File: config.mk
export PLATFORM = ihp-sg13g2
export DESIGN_NAME = mp_add_sequencer
export DESIGN_NICKNAME = d
export VERILOG_FILES = /design/src/rtl/mp_add_sequencer.sv
export SDC_FILE = /design/constraint.sdc
export NUM_CORES = 1
export LEC_CHECK = 0
export BUFFER_PORTS_ARGS = -buffer_cell sg13g2_buf_2
export CAP_MARGIN = 20
export CORE_ASPECT_RATIO = 0.75
export CORE_MARGIN = 17
export CORE_UTILIZATION = 42
export DETAILED_ROUTE_END_ITERATION = 8
export HOLD_SLACK_MARGIN = 0.1
export PLACE_DENSITY = 0.89
export SLEW_MARGIN = 20
export SYNTH_ARGS = -nofsm -noshare
export SYNTH_HDL_FRONTEND = slang
export SYNTH_SLANG_ARGS = --single-unit
File: constraint.sdc
create_clock -name clk -period 1.2 [get_ports clk]
set_clock_uncertainty 0.1 [all_clocks]
set_input_delay 0.24 -clock clk [delete_from_list [all_inputs] [get_ports clk]]
set_output_delay 0.24 -clock clk [all_outputs]
set_load 0.03 [all_outputs]
File: src/rtl/mp_add_sequencer.sv
// Word-serial multiprecision add/subtract sequencer driving an external WIDTH-bit adder.
// The carry is chained between words, and the final word reports carry-out and signed overflow.
module mp_add_sequencer #(
    parameter int unsigned WIDTH = 32,
    parameter int unsigned WORDS = 4
) (
    input  logic             clk,
    input  logic             rst_n,
    input  logic             cmd_valid,
    output logic             cmd_ready,
    input  logic             cmd_sub,
    input  logic             abort,
    input  logic             in_valid,
    output logic             in_ready,
    input  logic [WIDTH-1:0] in_a,
    input  logic [WIDTH-1:0] in_b,
    output logic             out_valid,
    input  logic             out_ready,
    output logic [WIDTH-1:0] out_sum,
    output logic             out_last,
    output logic             out_cout,
    output logic             out_ovf,
    output logic [WIDTH-1:0] adder_a,
    output logic [WIDTH-1:0] adder_b,
    output logic             adder_cin,
    input  logic [WIDTH-1:0] adder_sum,
    input  logic             adder_cout
);

    localparam int unsigned CW  = (WORDS > 1) ? $clog2(WORDS) : 1;
    localparam int unsigned MSB = WIDTH - 1;

    typedef enum logic [1:0] {
        S_IDLE  = 2'd0,
        S_RUN   = 2'd1,
        S_DRAIN = 2'd2
    } state_e;

    state_e            state_q, state_d;
    logic              sub_q, sub_d;
    logic              carry_q, carry_d;
    logic [CW-1:0]     count_q, count_d;
    logic              out_valid_q, out_valid_d;
    logic [WIDTH-1:0]  out_sum_q, out_sum_d;
    logic              out_last_q, out_last_d;
    logic              out_cout_q, out_cout_d;
    logic              out_ovf_q, out_ovf_d;
    logic              in_fire;
    logic              last_word;

    // State register and output register
    always_ff @(posedge clk or negedge rst_n) begin
        if (!rst_n) begin
            state_q     <= S_IDLE;
            sub_q       <= 1'b0;
            carry_q     <= 1'b0;
            count_q     <= '0;
            out_valid_q <= 1'b0;
            out_sum_q   <= '0;
            out_last_q  <= 1'b0;
            out_cout_q  <= 1'b0;
            out_ovf_q   <= 1'b0;
        end else begin
            state_q     <= state_d;
            sub_q       <= sub_d;
            carry_q     <= carry_d;
            count_q     <= count_d;
            out_valid_q <= out_valid_d;
            out_sum_q   <= out_sum_d;
            out_last_q  <= out_last_d;
            out_cout_q  <= out_cout_d;
            out_ovf_q   <= out_ovf_d;
        end
    end

    // Next-state, handshakes and adder drive
    always_comb begin
        state_d     = state_q;
        sub_d       = sub_q;
        carry_d     = carry_q;
        count_d     = count_q;
        out_valid_d = out_valid_q & ~out_ready;
        out_sum_d   = out_sum_q;
        out_last_d  = out_last_q;
        out_cout_d  = out_cout_q;
        out_ovf_d   = out_ovf_q;
        cmd_ready   = 1'b0;
        in_ready    = 1'b0;
        adder_a     = '0;
        adder_b     = '0;
        adder_cin   = 1'b0;

        if (state_q == S_RUN) begin
            adder_a   = in_a;
            adder_b   = sub_q ? ~in_b : in_b;
            adder_cin = carry_q;
            in_ready  = ~out_valid_q | out_ready;
        end
        in_fire   = in_valid & in_ready;
        last_word = (count_q == CW'(WORDS - 1));

        unique case (state_q)
            S_IDLE: begin
                cmd_ready = 1'b1;
                if (cmd_valid) begin
                    sub_d   = cmd_sub;
                    carry_d = cmd_sub;
                    count_d = '0;
                    state_d = S_RUN;
                end
            end
            S_RUN: begin
                if (in_fire) begin
                    out_sum_d   = adder_sum;
                    out_valid_d = 1'b1;
                    out_last_d  = last_word;
                    carry_d     = adder_cout;
                    if (last_word) begin
                        count_d    = '0;
                        out_cout_d = adder_cout;
                        out_ovf_d  = (in_a[MSB] == adder_b[MSB]) & (adder_sum[MSB] != in_a[MSB]);
                        state_d    = S_DRAIN;
                    end else begin
                        count_d = count_q + 1'b1;
                    end
                end
            end
            S_DRAIN: begin
                if (out_valid_q && out_ready && out_last_q) begin
                    state_d = S_IDLE;
                end
            end
            default: state_d = S_IDLE;
        endcase

        // Abort overrides everything, including a same-cycle input handshake
        if (abort) begin
            state_d     = S_IDLE;
            out_valid_d = 1'b0;
            out_last_d  = 1'b0;
            carry_d     = 1'b0;
            count_d     = '0;
        end
    end

    assign out_valid = out_valid_q;
    assign out_sum   = out_sum_q;
    assign out_last  = out_last_q;
    assign out_cout  = out_cout_q;
    assign out_ovf   = out_ovf_q;

endmodule

File: ihp-sg13g2_excerpts/config.mk
# Some lines of ihp-sg13g2/config.mk
# The design's config.mk overrides what is set with ?=.
export DONT_USE_CELLS += \
sg13g2_lgcp_1 \
sg13g2_sighold \
sg13g2_slgcp_1 \
sg13g2_dfrbp_2
export IO_PLACER_V ?= Metal2
export IO_PLACER_H ?= Metal3
export CORE_MARGIN ?= 17.5
export PLACE_DENSITY ?= 0.65
export MIN_ROUTING_LAYER    ?= Metal2
export MAX_ROUTING_LAYER    ?= Metal5
File: ihp-sg13g2_excerpts/tech.lef
# Some lines of ihp-sg13g2/lef/sg13g2_tech.lef
LAYER Metal2
  TYPE ROUTING ;
  DIRECTION VERTICAL ;
  PITCH 0.48 ;
  WIDTH 0.20 ;
END Metal2
LAYER Metal3
  TYPE ROUTING ;
  DIRECTION HORIZONTAL ;
  PITCH 0.42 ;
  WIDTH 0.20 ;
END Metal3
LAYER Metal4
  TYPE ROUTING ;
  DIRECTION VERTICAL ;
  PITCH 0.48 ;
  WIDTH 0.20 ;
END Metal4
LAYER Metal5
  TYPE ROUTING ;
  DIRECTION HORIZONTAL ;
  PITCH 0.42 ;
  WIDTH 0.20 ;
END Metal5
# Some lines of ihp-sg13g2/lef/sg13g2_stdcell.lef
SITE CoreSite
  CLASS CORE ;
  SIZE 0.48 BY 3.78 ;
END CoreSite
File: ihp-sg13g2_excerpts/setRC.tcl
# Some lines of ihp-sg13g2/setRC.tcl
# Resistance in kohm and capacitance in pF, per um of wire. Final timing uses extracted values instead.
set_layer_rc -layer Metal2 -resistance 2.53519E-03 -capacitance 1.69121E-04
set_layer_rc -layer Metal3 -resistance 1.54329E-03 -capacitance 1.82832E-04
set_layer_rc -layer Metal4 -resistance 6.31424E-04 -capacitance 1.66454E-04
set_layer_rc -layer Metal5 -resistance 6.84051E-04 -capacitance 8.57431E-05
set_wire_rc -signal -resistance 2.07259E-03 -capacitance 1.73072E-04
set_wire_rc -clock -resistance 2.48603E-03 -capacitance 1.44812E-04
File: ihp-sg13g2_excerpts/cells.lib
/* An excerpt, not the whole library; the values are those that the flow read. It holds, for a
   selection of cell families, the type with the most instances after synthesis of the first run. It
   also covers part of the worst setup path after layout of the first run. Some of that path's arcs
   have their delay table, with only the index points near the path's slews and loads. Other cells,
   attributes and tables are omitted. */
/* ihp-sg13g2/lib/sg13g2_stdcell_typ_1p20V_25C.lib */
library (sg13g2_stdcell_typ_1p20V_25C) {
  delay_model : table_lookup;
  capacitive_load_unit (1,pf);
  leakage_power_unit : "1pW";
  time_unit : "1ns";
  voltage_unit : "1V";
  nom_temperature : 25;
  nom_voltage : 1.2;
  operating_conditions (sg13g2_stdcell_typ_1p20V_25C) {
    process : 1;
    temperature : 25;
    voltage : 1.2;
  }
  lu_table_template (TIMING_DELAY_7x7ds1) {
    variable_1 : input_net_transition;
    variable_2 : total_output_net_capacitance;
  }
  cell (sg13g2_and2_1) {
    area : 9.072;
    cell_leakage_power : 137.61;
    pin (X) {
      direction : "output";
      function : "(A*B)";
    }
    pin (A) {
      direction : "input";
      capacitance : 0.00254256;
      rise_capacitance : 0.00254437;
      fall_capacitance : 0.00254074;
    }
    pin (B) {
      direction : "input";
      capacitance : 0.00253612;
      rise_capacitance : 0.0025895;
      fall_capacitance : 0.00248274;
    }
  }
  cell (sg13g2_and2_2) {
    area : 10.8864;
    pin (X) {
      direction : "output";
      function : "(A*B)";
      timing () {
        related_pin : "A";
        timing_sense : positive_unate;
        timing_type : combinational;
        cell_rise (TIMING_DELAY_7x7ds1) {
          index_1 ("0.0186, 0.0966");
          index_2 ("0.001, 0.0468");
          values ( \
            "0.0820807, 0.159907", \
            "0.118442, 0.19711" \
          );
        }
      }
    }
    pin (A) {
      direction : "input";
      capacitance : 0.00253864;
      rise_capacitance : 0.00254264;
      fall_capacitance : 0.00253463;
    }
    pin (B) {
      direction : "input";
      capacitance : 0.00255322;
      rise_capacitance : 0.00261141;
      fall_capacitance : 0.00249503;
    }
  }
  cell (sg13g2_buf_16) {
    area : 45.36;
    pin (X) {
      direction : "output";
      function : "A";
      timing () {
        related_pin : "A";
        timing_sense : positive_unate;
        timing_type : combinational;
        cell_rise (TIMING_DELAY_7x7ds1) {
          index_1 ("0.0186, 0.0966, 0.174");
          index_2 ("0.001, 0.3744");
          values ( \
            "0.0559696, 0.129942", \
            "0.09361, 0.168776", \
            "0.118026, 0.195208" \
          );
        }
      }
    }
    pin (A) {
      direction : "input";
      capacitance : 0.0170499;
      rise_capacitance : 0.0173358;
      fall_capacitance : 0.016764;
    }
  }
  cell (sg13g2_dfrbpq_1) {
    area : 48.9888;
    cell_leakage_power : 510.516;
    pin (Q) {
      direction : "output";
      function : "IQ";
    }
    pin (CLK) {
      direction : "input";
      capacitance : 0.00276968;
      rise_capacitance : 0.00296935;
      fall_capacitance : 0.00253673;
    }
    pin (D) {
      direction : "input";
      capacitance : 0.00141962;
      rise_capacitance : 0.00140953;
      fall_capacitance : 0.00142972;
    }
    pin (RESET_B) {
      direction : "input";
      capacitance : 0.00508666;
      rise_capacitance : 0.00509659;
      fall_capacitance : 0.00507838;
    }
    ff (IQ,IQN) {
      clear : "RESET_B'";
      clocked_on : "CLK";
      next_state : "D";
    }
  }
  cell (sg13g2_dfrbpq_2) {
    area : 50.8032;
    pin (Q) {
      direction : "output";
      function : "IQ";
      timing () {
        related_pin : "CLK";
        timing_sense : non_unate;
        timing_type : rising_edge;
        cell_rise (TIMING_DELAY_7x7ds1) {
          index_1 ("0.0186, 0.0966");
          index_2 ("0.001, 0.0468");
          values ( \
            "0.167479, 0.239245", \
            "0.205028, 0.276785" \
          );
        }
      }
    }
    pin (CLK) {
      direction : "input";
      capacitance : 0.00277906;
      rise_capacitance : 0.00297907;
      fall_capacitance : 0.00254571;
    }
    pin (D) {
      direction : "input";
      capacitance : 0.00142328;
      rise_capacitance : 0.00141333;
      fall_capacitance : 0.00143324;
    }
    pin (RESET_B) {
      direction : "input";
      capacitance : 0.00513072;
      rise_capacitance : 0.00514108;
      fall_capacitance : 0.00512209;
    }
    ff (IQ,IQN) {
      clear : "RESET_B'";
      clocked_on : "CLK";
      next_state : "D";
    }
  }
  cell (sg13g2_mux2_1) {
    area : 18.144;
    cell_leakage_power : 246.339;
    pin (X) {
      direction : "output";
      function : "(!S*A0)+(S*A1)";
    }
    pin (A0) {
      direction : "input";
      capacitance : 0.00278055;
      rise_capacitance : 0.00282301;
      fall_capacitance : 0.00273808;
    }
    pin (A1) {
      direction : "input";
      capacitance : 0.00288461;
      rise_capacitance : 0.0029269;
      fall_capacitance : 0.00284232;
    }
    pin (S) {
      direction : "input";
      capacitance : 0.00505031;
      rise_capacitance : 0.00509659;
      fall_capacitance : 0.00500403;
    }
  }
  cell (sg13g2_nor2_1) {
    area : 7.2576;
    cell_leakage_power : 82.9235;
    pin (Y) {
      direction : "output";
      function : "!(A+B)";
    }
    pin (A) {
      direction : "input";
      capacitance : 0.00304068;
      rise_capacitance : 0.00301218;
      fall_capacitance : 0.00306918;
    }
    pin (B) {
      direction : "input";
      capacitance : 0.00291906;
      rise_capacitance : 0.00299277;
      fall_capacitance : 0.00284534;
    }
  }
  cell (sg13g2_nor2b_2) {
    area : 12.7008;
    pin (Y) {
      direction : "output";
      function : "!(A+!B_N)";
      timing () {
        related_pin : "B_N";
        timing_sense : positive_unate;
        timing_type : combinational;
        cell_rise (TIMING_DELAY_7x7ds1) {
          index_1 ("0.0186, 0.0966, 0.174");
          index_2 ("0.001, 0.0468, 0.078");
          values ( \
            "0.0785573, 0.213982, 0.30378", \
            "0.116584, 0.252127, 0.34221", \
            "0.14183, 0.278166, 0.368214" \
          );
        }
      }
    }
    pin (A) {
      direction : "input";
      capacitance : 0.00567165;
      rise_capacitance : 0.00582798;
      fall_capacitance : 0.00551533;
    }
    pin (B_N) {
      direction : "input";
      capacitance : 0.00268047;
      rise_capacitance : 0.00272502;
      fall_capacitance : 0.00263592;
    }
  }
}
## Word level (Yosys, flattened, before mapping)

Cells that the tools add are included.

- Flip-flop bits (word level): 42
- Memories: 0
- Input port bits: 104
- Output and inout port bits: 103
- Bits in latches: 0
- Logic and storage cells: 65
- Memory bits (read-only): 0
- Memory bits (writable): 0

- $add $sub $neg: 1
- Bitwise logic cells: 7
- Shift operators: 0
- Multipliers: 0
- Mux-type cells: 27
- Eq/ne operators: 9
- Order comparisons: 0
- Reductions and logical operators: 12
- Divide/modulo/power cells: 0

Operators with widths:

| kind | count |
|---|---|
| 32-bit 2-to-1 mux | 3 |
| 32-bit inverter | 1 |
| 2-bit 2-to-1 mux | 9 |
| 1-bit 2-to-1 mux | 12 |
| 3-bit != test (second input constant) | 4 |
| 2-bit case mux with 3 select lines | 1 |
| 2-bit AND reduction | 3 |
| 3-bit AND reduction | 2 |
| 2-bit equality test (second input constant) | 2 |
| 2-bit case mux with 2 select lines | 1 |
| 4-bit AND reduction | 1 |
| 2-bit nonzero test | 2 |
| 1-bit AND | 3 |
| 3-bit nonzero test | 1 |
| 2-bit by 1-bit adder with 2-bit output (second input constant) | 1 |
| 2-bit by 1-bit equality test with 1-bit output (second input constant) | 1 |
| 1-bit logical AND | 2 |
| 2-bit logical NOT | 1 |
| 1-bit inverter | 2 |
| 1-bit case mux with 2 select lines | 1 |
| 1-bit equality test | 1 |
| 1-bit != test | 1 |
| 1-bit OR | 1 |

## Depth between registers and ports, before layout

Gate-level depths: netlist of the first run.

- Depth in word-level cells: 7
- Depth in mapped cells: 7
- Gate-level depth less buffers: 5

## Worst setup path before layout of the first run

OpenSTA, ideal clock, no wires.

- Kind: flip-flop to output port
- Start point: reg sub_q
- End point: out adder_b[10]
- Required time: 0.860 ns
- Buffers on the path: 2
- Slack: 0.005 ns
- Stages on the path, launching flop included: 5
- Arrival time: 0.855 ns
- Cells stage by stage: dfrbpq_1 > buf_1 > buf_1 > xnor2_1 > nor2_1

- Cells in the longest elaborated chain, start to end: 2

Ends and longest elaborated chain:

| element | line | RTL |
|---|---|---|
| start, declared | 40 | `logic sub_q, sub_d;` |
| start signal, assigned | 65 | `sub_q <= sub_d;` |
| 32-bit 2-to-1 mux | 95 | `adder_b = sub_q ? ~in_b : in_b;` |
| 32-bit 2-to-1 mux | 93 | `if (state_q == S_RUN) begin` |
| end, declared | 24 | `output logic [WIDTH-1:0] adder_b,` |

No other way between the ends.

## Final worst setup path of the first run

- Start point: reg state_q[0]
- End point: out adder_a[14]

- Cells in the longest elaborated chain, start to end: 2

Ends and longest elaborated chain:

| element | line | RTL |
|---|---|---|
| start, declared | 39 | `state_e state_q, state_d;` |
| start signal, assigned | 64 | `state_q <= state_d;` |
| 2-bit by 1-bit equality test with 1-bit output | 93 |  |
| 32-bit 2-to-1 mux | 93 |  |
| end, declared | 23 | `output logic [WIDTH-1:0] adder_a,` |

No other way between the ends.

## Cells and area after synthesis of the first run, for the excerpt's cell types

Instances and area:

| cell | count | area of all instances (µm²) |
|---|---|---|
| dfrbpq_1 | 42 | 2057.5 |
| mux2_1 | 37 | 671.3 |
| nor2_1 | 36 | 261.3 |
| and2_1 | 34 | 308.4 |
| types not in the excerpt (17) | 87 | 958.0 |
| total | 236 | 4256.6 |

## Slew, load and delay along the final worst setup path of the first run

With extracted wires. A load is pins plus wire; the timer also models wire resistance, so a delay can differ from the table's value at that load.

- Kind: flip-flop to output port
- Launch clock arrival: 0.2363 ns

Arc by arc:

| cell | timing arc | edge in and out | input wire delay (ns) | slew at the input (ns) | load (pF) | cell delay (ns) | arrival at the output (ns) |
|---|---|---|---|---|---|---|---|
| dfrbpq_2 | CLK to Q | rise to rise | 0.0000 | 0.0548 | 0.0194 | 0.2137 | 0.4500 |
| nor2b_2 | B_N to Y | rise to rise | 0.0003 | 0.0518 | 0.0205 | 0.1524 | 0.6026 |
| buf_8 | A to X | rise to rise | 0.0003 | 0.1049 | 0.0828 | 0.1276 | 0.7305 |
| buf_16 | A to X | rise to rise | 0.0026 | 0.0556 | 0.0486 | 0.0832 | 0.8162 |
| and2_2 | A to X | rise to rise | 0.0010 | 0.0270 | 0.0302 | 0.1351 | 0.9523 |
| buf_8 | A to X | rise to rise | 0.0014 | 0.0771 | 0.0410 | 0.0997 | 1.0533 |

- Arrival time: 1.0544 ns
- Required time: 0.8600 ns
- Slack: -0.1944 ns

==> results.yml, run 1 <==
detailed_routing:
  dr_total_vias: 3322
  via_per_inst: 6.280
  wl_per_cell_um: 42.76
  wirelength_um: 22620
  firstDrtPassIters: 5
  postRouteAntennaNets: 0
  first_iter_violations: 286
  drc: 0
sta:
  grt_setup_unrepaired: "yes"
  period_minus_slack_ns: 1.394
  finalCritPeriodShare: 1.162
  fmax_mhz: 717.2
  fin_hold_ws_ns: 0.1066
  tightest_slew_ns: 0.2767
  slew_violations: 0
  maxSlewHeadroom: 0.8896
  setup_viol: 104
  hold_viol: 0
  drv_fanout: 0
  timing.final.ws_setup_ns: -0.1944
min_path:
  min_path_cells: 2
  hp-start: "adder_sum[4]"
  min_to: "out_sum[4]$_DFFE_PN0P_"
  hp-class: "primary input to register"
place:
  io_buffers: 206
  placed_cell_area_mm2: 0.006359
  place_hpwl_um: 11530
  place_inst: 468
  place.gp.congestion: 0.5508
pwr:
  ir_worst_vdd_v: 0.01404
  power_leakage_nw: 197.4
  power_density_mw_per_mm2: 1200
floorplan:
  rows: 22
  die-height_um: 121.2
  ioPinCount: 207
  core-area_mm2: 0.009620
  die_x_um: 150.2
  initial_core_util: 0.4425
  die_area_mm2: 0.01821
  n_tap_cell: 0
clock_tree:
  cts_max_path_buffers: 2
  cts_buffers: 9
  clk_pin_slew_ns: 0.05
  worstSkewPairLatency_ns: 0.24
  clockRootBuffer: "buf_4"
  htreeDepth: 3
  cts_tree: "built"
  cts_sinks: 42
logic_synthesis:
  synthXorXnorAreaFrac: 0.1091
  synth_comb_area_leader: "simple AND/OR/NAND/NOR gates"
  synthMuxAreaShare: 0.1577
  ys_warn_count: 1
  synth_cells: 236
  synth_compound_area_frac: 0.02003
  yosysSeqAreaShare: 0.4834
  synthDistinctLibCells: 21
  syn-num-nets: 340
  syn-cell-area_mm2: 0.004257
  postSynthAreaPerCell_um2: 18.04
  synthSimpleGateAreaFrac: 0.1922
  ys_ff_latch: 42
final_layout:
  nets: 629
  insertedDiodeCount: 0
  most-common-layout-cells: "buf_2, buf_8, dfrbpq_1, mux2_1, nor2_2"
  layout_commonest_cell: "buf_2"
  syn_to_final_growth_pct: 110.4
  final_area_mm2: 0.008954
  fill_cells: 147
  fin_cells: 529
  final_util: 0.9308
  drive_gt1_frac: 0.6030
global_route:
  grt_start_max_net_pins: 9
  grt-ovfl-total: 0
  grt_pass1_wl_um: 27170
  grt_util_all_layers: 0.1405
  antenna_found_initial: 0
  grt_pass1_vias: 3124
critical_path:
  ff2ff_setup_slack_ns: -0.16
  critPathCaptureType: "output port"
  crit_required_ns: 0.86
  rr_worst_depth: 8
  setup.worst_path.start_class: "register"
  crit_fanout: 8
  worstPathArrival_ns: 1.05
  r2r_end: "count_q[1]$_DFFE_PN0P_"
  rr_startpoint: "state_q[1]$_DFFE_PN0P_"
  crit_type: "register to output port"
outcome:
  failed_checks: "setup timing"
  status: "complete, but fails checks"
run:
  drv_cap: 0
[routing by layer]
layer / vias to the layer above / GRT usage / routed length, um
Metal2: 1630 / 0.3769 / 11200
Metal4: 12 / 0.02521 / 2773
Metal5: - / 0 / 34
Metal1: 1384 / - / -
Metal3: 296 / 0.1870 / 8611
[report_power, final]
group | internal, W | total [W] | switching (W)
combinational | 0.00367 | 0.00702 | 0.00335
sequential | 0.00274 | 0.00305 | 0.000308
clock | 0.000292 | 0.000678 | 0.000386
total | 0.00670 | 0.0107 | 0.00404
[final cells by class]
type	count	area [um2]	area share
clock buffers	9	130.6	0.01459
inverters	2	10.89	0.001216
flip-flops and latches	42	2063	0.2304
clock inverters	6	32.66	0.003647
repair buffers	294	4463	0.4985
multi-input cells	176	2253	0.2517
[worst max-delay path, cell delays in order, from the launching register on]
cell	delay [ns]
dfrbpq_2	0.21
nor2b_2	0.15
buf_8	0.13
buf_16	0.08
and2_2	0.14
buf_8	0.10
[worst max path at each step]
stage / start / end / slack (ns) / depth (start not counted)
6_report: state_q[0]$_DFFE_PN0P_ / adder_a[14] / -0.19 / 5
5_1_grt: state_q[0]$_DFFE_PN0P_ / adder_a[14] / -0.25 / 5
4_1_cts: state_q[0]$_DFFE_PN0P_ / adder_b[12] / -0.14 / 6
3_5_place_dp: out_ready / out_ovf$_DFFE_PN0P_ / -0.04 / 6
3_3_place_gp: abort / carry_q$_DFFE_PN0P_ / 0.03 / 6
2_1_floorplan: sub_q$_DFFE_PN0P_ / adder_b[10] / 0.005 / 4
[cell families after synthesis]
family / after synthesis
flip-flops: 42
multiplexers: 37
AO/OA/AOI/OAI: 9
AND/OR/NAND/NOR: 98
XOR/XNOR: 32
buffers and inverters: 18
[sequential cells by signal (all words and copies together) (netlist names)]
| register | cells |
|---|---|
| out_sum | 32 |
| count_q | 2 |
| state_q | 2 |
| carry_q | 1 |
| out_cout | 1 |
| out_last | 1 |
| out_ovf | 1 |
| out_valid | 1 |
| sub_q | 1 |
[metrics by stage]
| stage | setup TNS [ns] | power [W] | worst slack [ns] |
|---|---|---|---|
| 6_report | -11.46 | 0.01074 | -0.1944 |
| 5_1_grt | -15.92 | 0.01105 | -0.2504 |
| 4_1_cts | -7.465 | 0.009581 | -0.1352 |
| 3_5_place_dp | -0.3378 | 0.007155 | -0.03832 |
| 3_3_place_gp | 0 | 0.007024 | 0.02520 |
| 2_1_floorplan | 0 | 0.005554 | 0.004719 |
[cell usage after synthesis]
library cell	number	share of area
or2_1	1	0.0021
a21oi_1	6	0.013
inv_1	2	0.0026
nand2b_1	2	0.0043
buf_4	4	0.014
and3_1	1	0.0030
buf_1	10	0.017
a21o_1	1	0.0030
dfrbpq_1	42	0.48
nor2b_1	6	0.013
xnor2_1	32	0.11
nor2_1	36	0.061
and2_1	34	0.072
nand3_1	3	0.0064
or4_1	1	0.0034
mux2_1	37	0.16
nand2_1	9	0.015
nand4_1	1	0.0026
nor3_1	4	0.0085
o21ai_1	2	0.0043
buf_2	2	0.0043
[repair_timing]
item                                    4_1_cts  5_1_grt
resized for setup                           202       69
hold buffers                                 23        6
hold endpoints to repair                     23        6
endpoints found under the setup margin       66      107
pin swaps                                    67       15
setup buffers                                 8       15
No activity file was read; power rests on OpenSTA's default activity.
==> run 2, diff against run 1 <==
- CORE_UTILIZATION: 42 -> 43
- CTS_BUF_LIST: not set -> sg13g2_buf_2 sg13g2_buf_4 sg13g2_buf_8
- PLACE_DENSITY: 0.89 -> 0.83
==> results.yml, run 2 (synthesis gave the netlist of run 1 again) <==
critical_path:
  rr_worst_depth: 7
  crit_fanout: 8
  critPathCaptureType: "output port"
  rr_startpoint: "state_q[1]$_DFFE_PN0P_"
  setup.worst_path.start_class: "register"
  r2r_end: "carry_q$_DFFE_PN0P_"
  worstPathArrival_ns: 1.04
  ff2ff_setup_slack_ns: -0.13
  crit_type: "register to output port"
  crit_required_ns: 0.86
sta:
  maxSlewHeadroom: 0.8942
  tns_ns: -8.568
  slew_violations: 0
  timing.final.ws_setup_ns: -0.1828
  hold_viol: 0
  setup_viol: 86
  grt_setup_unrepaired: "yes"
  tightest_slew_ns: 0.2653
  finalCritPeriodShare: 1.152
  period_minus_slack_ns: 1.383
  fmax_mhz: 723.2
  drv_fanout: 0
clock_tree:
  cts_max_path_buffers: 2
  clk_pin_slew_ns: 0.05
  cts_buffers: 9
  cts_tree: "built"
  cts_sinks: 42
  htreeDepth: 3
  worstSkewPairLatency_ns: 0.23
  clockRootBuffer: "buf_4"
place:
  place.gp.congestion: 0.5300
  place_hpwl_um: 10810
  io_buffers: 206
  placed_cell_area_mm2: 0.006443
pwr:
  clockPowerShare: 0.061
  pwr-share-comb: 0.648
  p_seq_frac: 0.291
  ir_worst_vdd_v: 0.01104
  power_leakage_nw: 195.5
  finalPower_w: 0.01043
  power.net_switching_w: 0.003878
  p_int_w: 0.006556
  swShare: 0.3717
  power_density_mw_per_mm2: 1200
run:
  drv_cap: 0
detailed_routing:
  via_per_inst: 6.234
  drc: 0
  first_iter_violations: 267
  firstDrtPassIters: 4
  wl_per_cell_um: 40.00
  postRouteAntennaNets: 0
  wirelength_um: 21000
  dr_total_vias: 3273
floorplan:
  rows: 22
  die_x_um: 148.9
  ioPinCount: 207
  die-height_um: 120.2
  die_area_mm2: 0.01789
  n_tap_cell: 0
  core-area_mm2: 0.009500
  initial_core_util: 0.4481
min_path:
  min_path_cells: 2
  hp-class: "primary input to register"
  min_to: "out_sum[28]$_DFFE_PN0P_"
  hp-start: "adder_sum[28]"
global_route:
  grt_util_all_layers: 0.1216
  grt_pass1_wl_um: 23730
  grt_pass1_vias: 2916
  grt-ovfl-total: 0
  grt_start_max_net_pins: 9
  antenna_found_initial: 0
final_layout:
  syn_to_final_growth_pct: 104.3
  largest_reg_flops: 32
  layout_commonest_cell: "buf_2"
  nets: 625
  insertedDiodeCount: 0
  final_util: 0.9152
  most-common-layout-cells: "buf_2, buf_8, dfrbpq_1, mux2_1, nor2_2"
  drive_gt1_frac: 0.5733
  final_area_mm2: 0.008695
outcome:
  status: "complete, but fails checks"
  failed_checks: "setup timing"
[run 2: changes by cell type in the layout (fill, tap and decap cells not counted), sizes merged]
cell         previous run  this run
dlygate4sd3            29        30
buf                   274       269
[run 2: worst max path at each step]
stage / endpoint / from / cells past startpoint
CTS: adder_a[17] / state_q[0]$_DFFE_PN0P_ / 6
finish: adder_a[29] / state_q[0]$_DFFE_PN0P_ / 6
global route: adder_a[29] / state_q[0]$_DFFE_PN0P_ / 6
global placement: out_sum[18]$_DFFE_PN0P_ / out_ready / 6
detailed placement: out_sum[27]$_DFFE_PN0P_ / out_ready / 6
floorplan: adder_b[10] / sub_q$_DFFE_PN0P_ / 4
[run 2: worst max-delay path, cell delays in order, from the launching register on]
cell and delay [ns]:
dfrbpq_2 0.21, nor2b_2 0.14, buf_8 0.10, buf_16 0.08, buf_16 0.07, and2_1 0.12
buf_8 0.10
[run 2: final cells by class]
type | instances | area, um2
multi-input combinational | 176 | 2208
timing repair buffer | 290 | 4249
sequential | 42 | 2063
clock buffer | 9 | 130.6
clock inverter | 6 | 32.66
fill | 180 | 805.6
inverter | 2 | 10.89
[run 2: layer usage]
layer   routed length (um)  track usage
Metal4                2360     0.007616
Metal2               10800       0.3451
Metal3                7838       0.1585
Metal5                   3            0
[run 2: what timing repair did]
item                                   CTS  global route
setup endpoints to repair               66           108
endpoints found under the hold margin   23             7
gates resized for setup                137            80
setup buffers                           10             6
hold buffers                            23             7
pin swaps                               43            31
[run 2: power by group through the flow]
stage	Clock (W)	Combinational, W	Sequential, W
after CTS	0.000616	0.00547	0.00297
after global placement	0	0.00420	0.00297
after detailed placement	0	0.00427	0.00299
after global routing	0.000690	0.00698	0.00307
after floorplan	0	0.00212	0.00344
final	0.000639	0.00676	0.00304
[run 2: per-stage QoR]
| step | worst slack (ns) | cells | hold WS (ns) |
|---|---|---|---|
| 2_1_floorplan | 0.004719 | 236 | 0.1884 |
| 3_5_place_dp | -0.02297 | 468 | 0.2070 |
| 6_report | -0.1828 | 525 | 0.09800 |
| 3_3_place_gp | -0.01930 | 468 | 0.2009 |
| 5_1_grt | -0.2279 | 525 | 0.08264 |
| 4_1_cts | -0.1284 | 516 | 0.1002 |
==> run 3, diff against run 2 <==
- CORE_UTILIZATION: 43 -> 46
- PLACE_DENSITY: 0.83 -> 0.88
- clock period: 1.2 -> 1.6 ns (I/O delays scaled with it)
==> results.yml, run 3 (synthesis gave the netlist of run 1 again) <==
outcome:
  status: "complete, no violations"
clock_tree:
  clockRootBuffer: "buf_4"
  cts_buffers: 9
  postCtsSetupBuffers: 0
  htreeDepth: 3
  worstSkewPairLatency_ns: 0.24
  clk_pin_slew_ns: 0.05
  cts_sinks: 42
  cts_max_path_buffers: 2
  cts_tree: "built"
  cts_hold_buf: 0
  cts_resized: 2
critical_path:
  ff2ff_setup_slack_ns: 0.32
  rr_startpoint: "state_q[0]$_DFFE_PN0P_"
  r2r_end: "out_sum[28]$_DFFE_PN0P_"
  crit_fanout: 8
  worstPathArrival_ns: 1.08
  critPathCaptureType: "output port"
  setup.worst_path.start_class: "register"
  crit_required_ns: 1.18
  cp-startpoint: "state_q[0]$_DFFE_PN0P_"
  crit_type: "register to output port"
  rr_worst_depth: 5
sta:
  tns_ns: 0
  tightest_slew_ns: 0.2287
  fmax_mhz: 664.6
  period_minus_slack_ns: 1.505
  maxSlewHeadroom: 0.9088
  timing.final.ws_setup_ns: 0.09542
  fin_hold_ws_ns: 0.1626
  hold_viol: 0
  setup_viol: 0
  drv_fanout: 0
  finalCritPeriodShare: 0.9404
  grt_setup_unrepaired: "no"
  slew_violations: 0
pwr:
  ir_worst_vdd_v: 0.008346
  power_density_mw_per_mm2: 892.6
  power_leakage_nw: 194.2
  finalPower_w: 0.005759
detailed_routing:
  wirelength_um: 12630
  postRouteAntennaNets: 0
  via_per_inst: 4.973
  wl_per_cell_um: 26.71
  dr_total_vias: 2352
  first_iter_violations: 99
  firstDrtPassIters: 4
  drc: 0
floorplan:
  die_x_um: 145.1
  core-area_mm2: 0.008764
  die-height_um: 117.3
  initial_core_util: 0.4857
  n_tap_cell: 0
  rows: 21
  die_area_mm2: 0.01702
  ioPinCount: 207
min_path:
  hp-start: "abort"
  hp-class: "primary input to register"
  min_to: "out_valid$_DFF_PN0_"
  min_path_cells: 2
final_layout:
  drive_gt1_frac: 0.4926
  ff_latch_area_mm2: 0.002061
  multi_input_area_mm2: 0.002048
  syn_to_final_growth_pct: 51.58
  final_util: 0.7362
  largest_reg_flops: 32
  fill_cells: 412
  insertedDiodeCount: 0
  nets: 573
  layout_commonest_cell: "buf_2"
  most-common-layout-cells: "buf_2, dfrbpq_1, mux2_1, nor2_1, and2_1"
place:
  pre_cts_slack_ns: 0.1908
  place.gp.congestion: 0.6115
  place_hpwl_um: 11120
  io_buffers: 206
global_route:
  antenna_found_initial: 0
  grt_util_all_layers: 0.09737
  grt_pass1_vias: 2429
  grt_start_max_net_pins: 9
  grt_pass1_wl_um: 18470
  grt-ovfl-total: 0
run:
  drv_cap: 0
[run 3: metal layers]
metal,routed length (um),vias to the layer above,global-route usage
Metal3,5064,25,0.1378
Metal1,-,1271,-
Metal2,7428,1054,0.2693
Metal4,128,2,0.0002742
Metal5,12,-,0
[run 3: worst max-delay path by stage]
stage,endpoint,slack [ns]
2_1_floorplan,adder_b[10],0.32
3_3_place_gp,out_sum[1]$_DFFE_PN0P_,0.24
3_5_place_dp,adder_a[4],0.19
4_1_cts,adder_a[4],0.03
5_1_grt,adder_b[1],0.01
6_report,adder_a[4],0.1
[run 3: worst max-delay path, cell delays in order, from the launching register on]
cell and delay [ns]:
dfrbpq_2 0.24, nor2b_2 0.15, buf_4 0.13, buf_2 0.12
and2_1 0.10, buf_2 0.11
[run 3: layout make-up]
class,instances,share of cell area
Sequential cell,42,0.3195
Clock inverter,6,0.005062
Inverter,2,0.001687
Timing Repair Buffer,238,0.3361
Clock buffer,9,0.02025
Multi-Input combinational cell,176,0.3175
[run 3: metrics by stage]
| stage | cells | cell area [um2] |
|---|---|---|
| 6_report | 473 | 6452 |
| 5_1_grt | 473 | 6452 |
| 4_1_cts | 473 | 6412 |
| 3_5_place_dp | 458 | 6245 |
| 3_3_place_gp | 458 | 6245 |
| 2_1_floorplan | 236 | 4257 |
[run 3: where the power goes]
part | total, W | switching [W] | internal [W]
sequential | 0.00223 | 0.000178 | 0.00205
clock | 0.000459 | 0.000242 | 0.000218
combinational | 0.00307 | 0.00179 | 0.00128
total | 0.00576 | 0.00221 | 0.00355
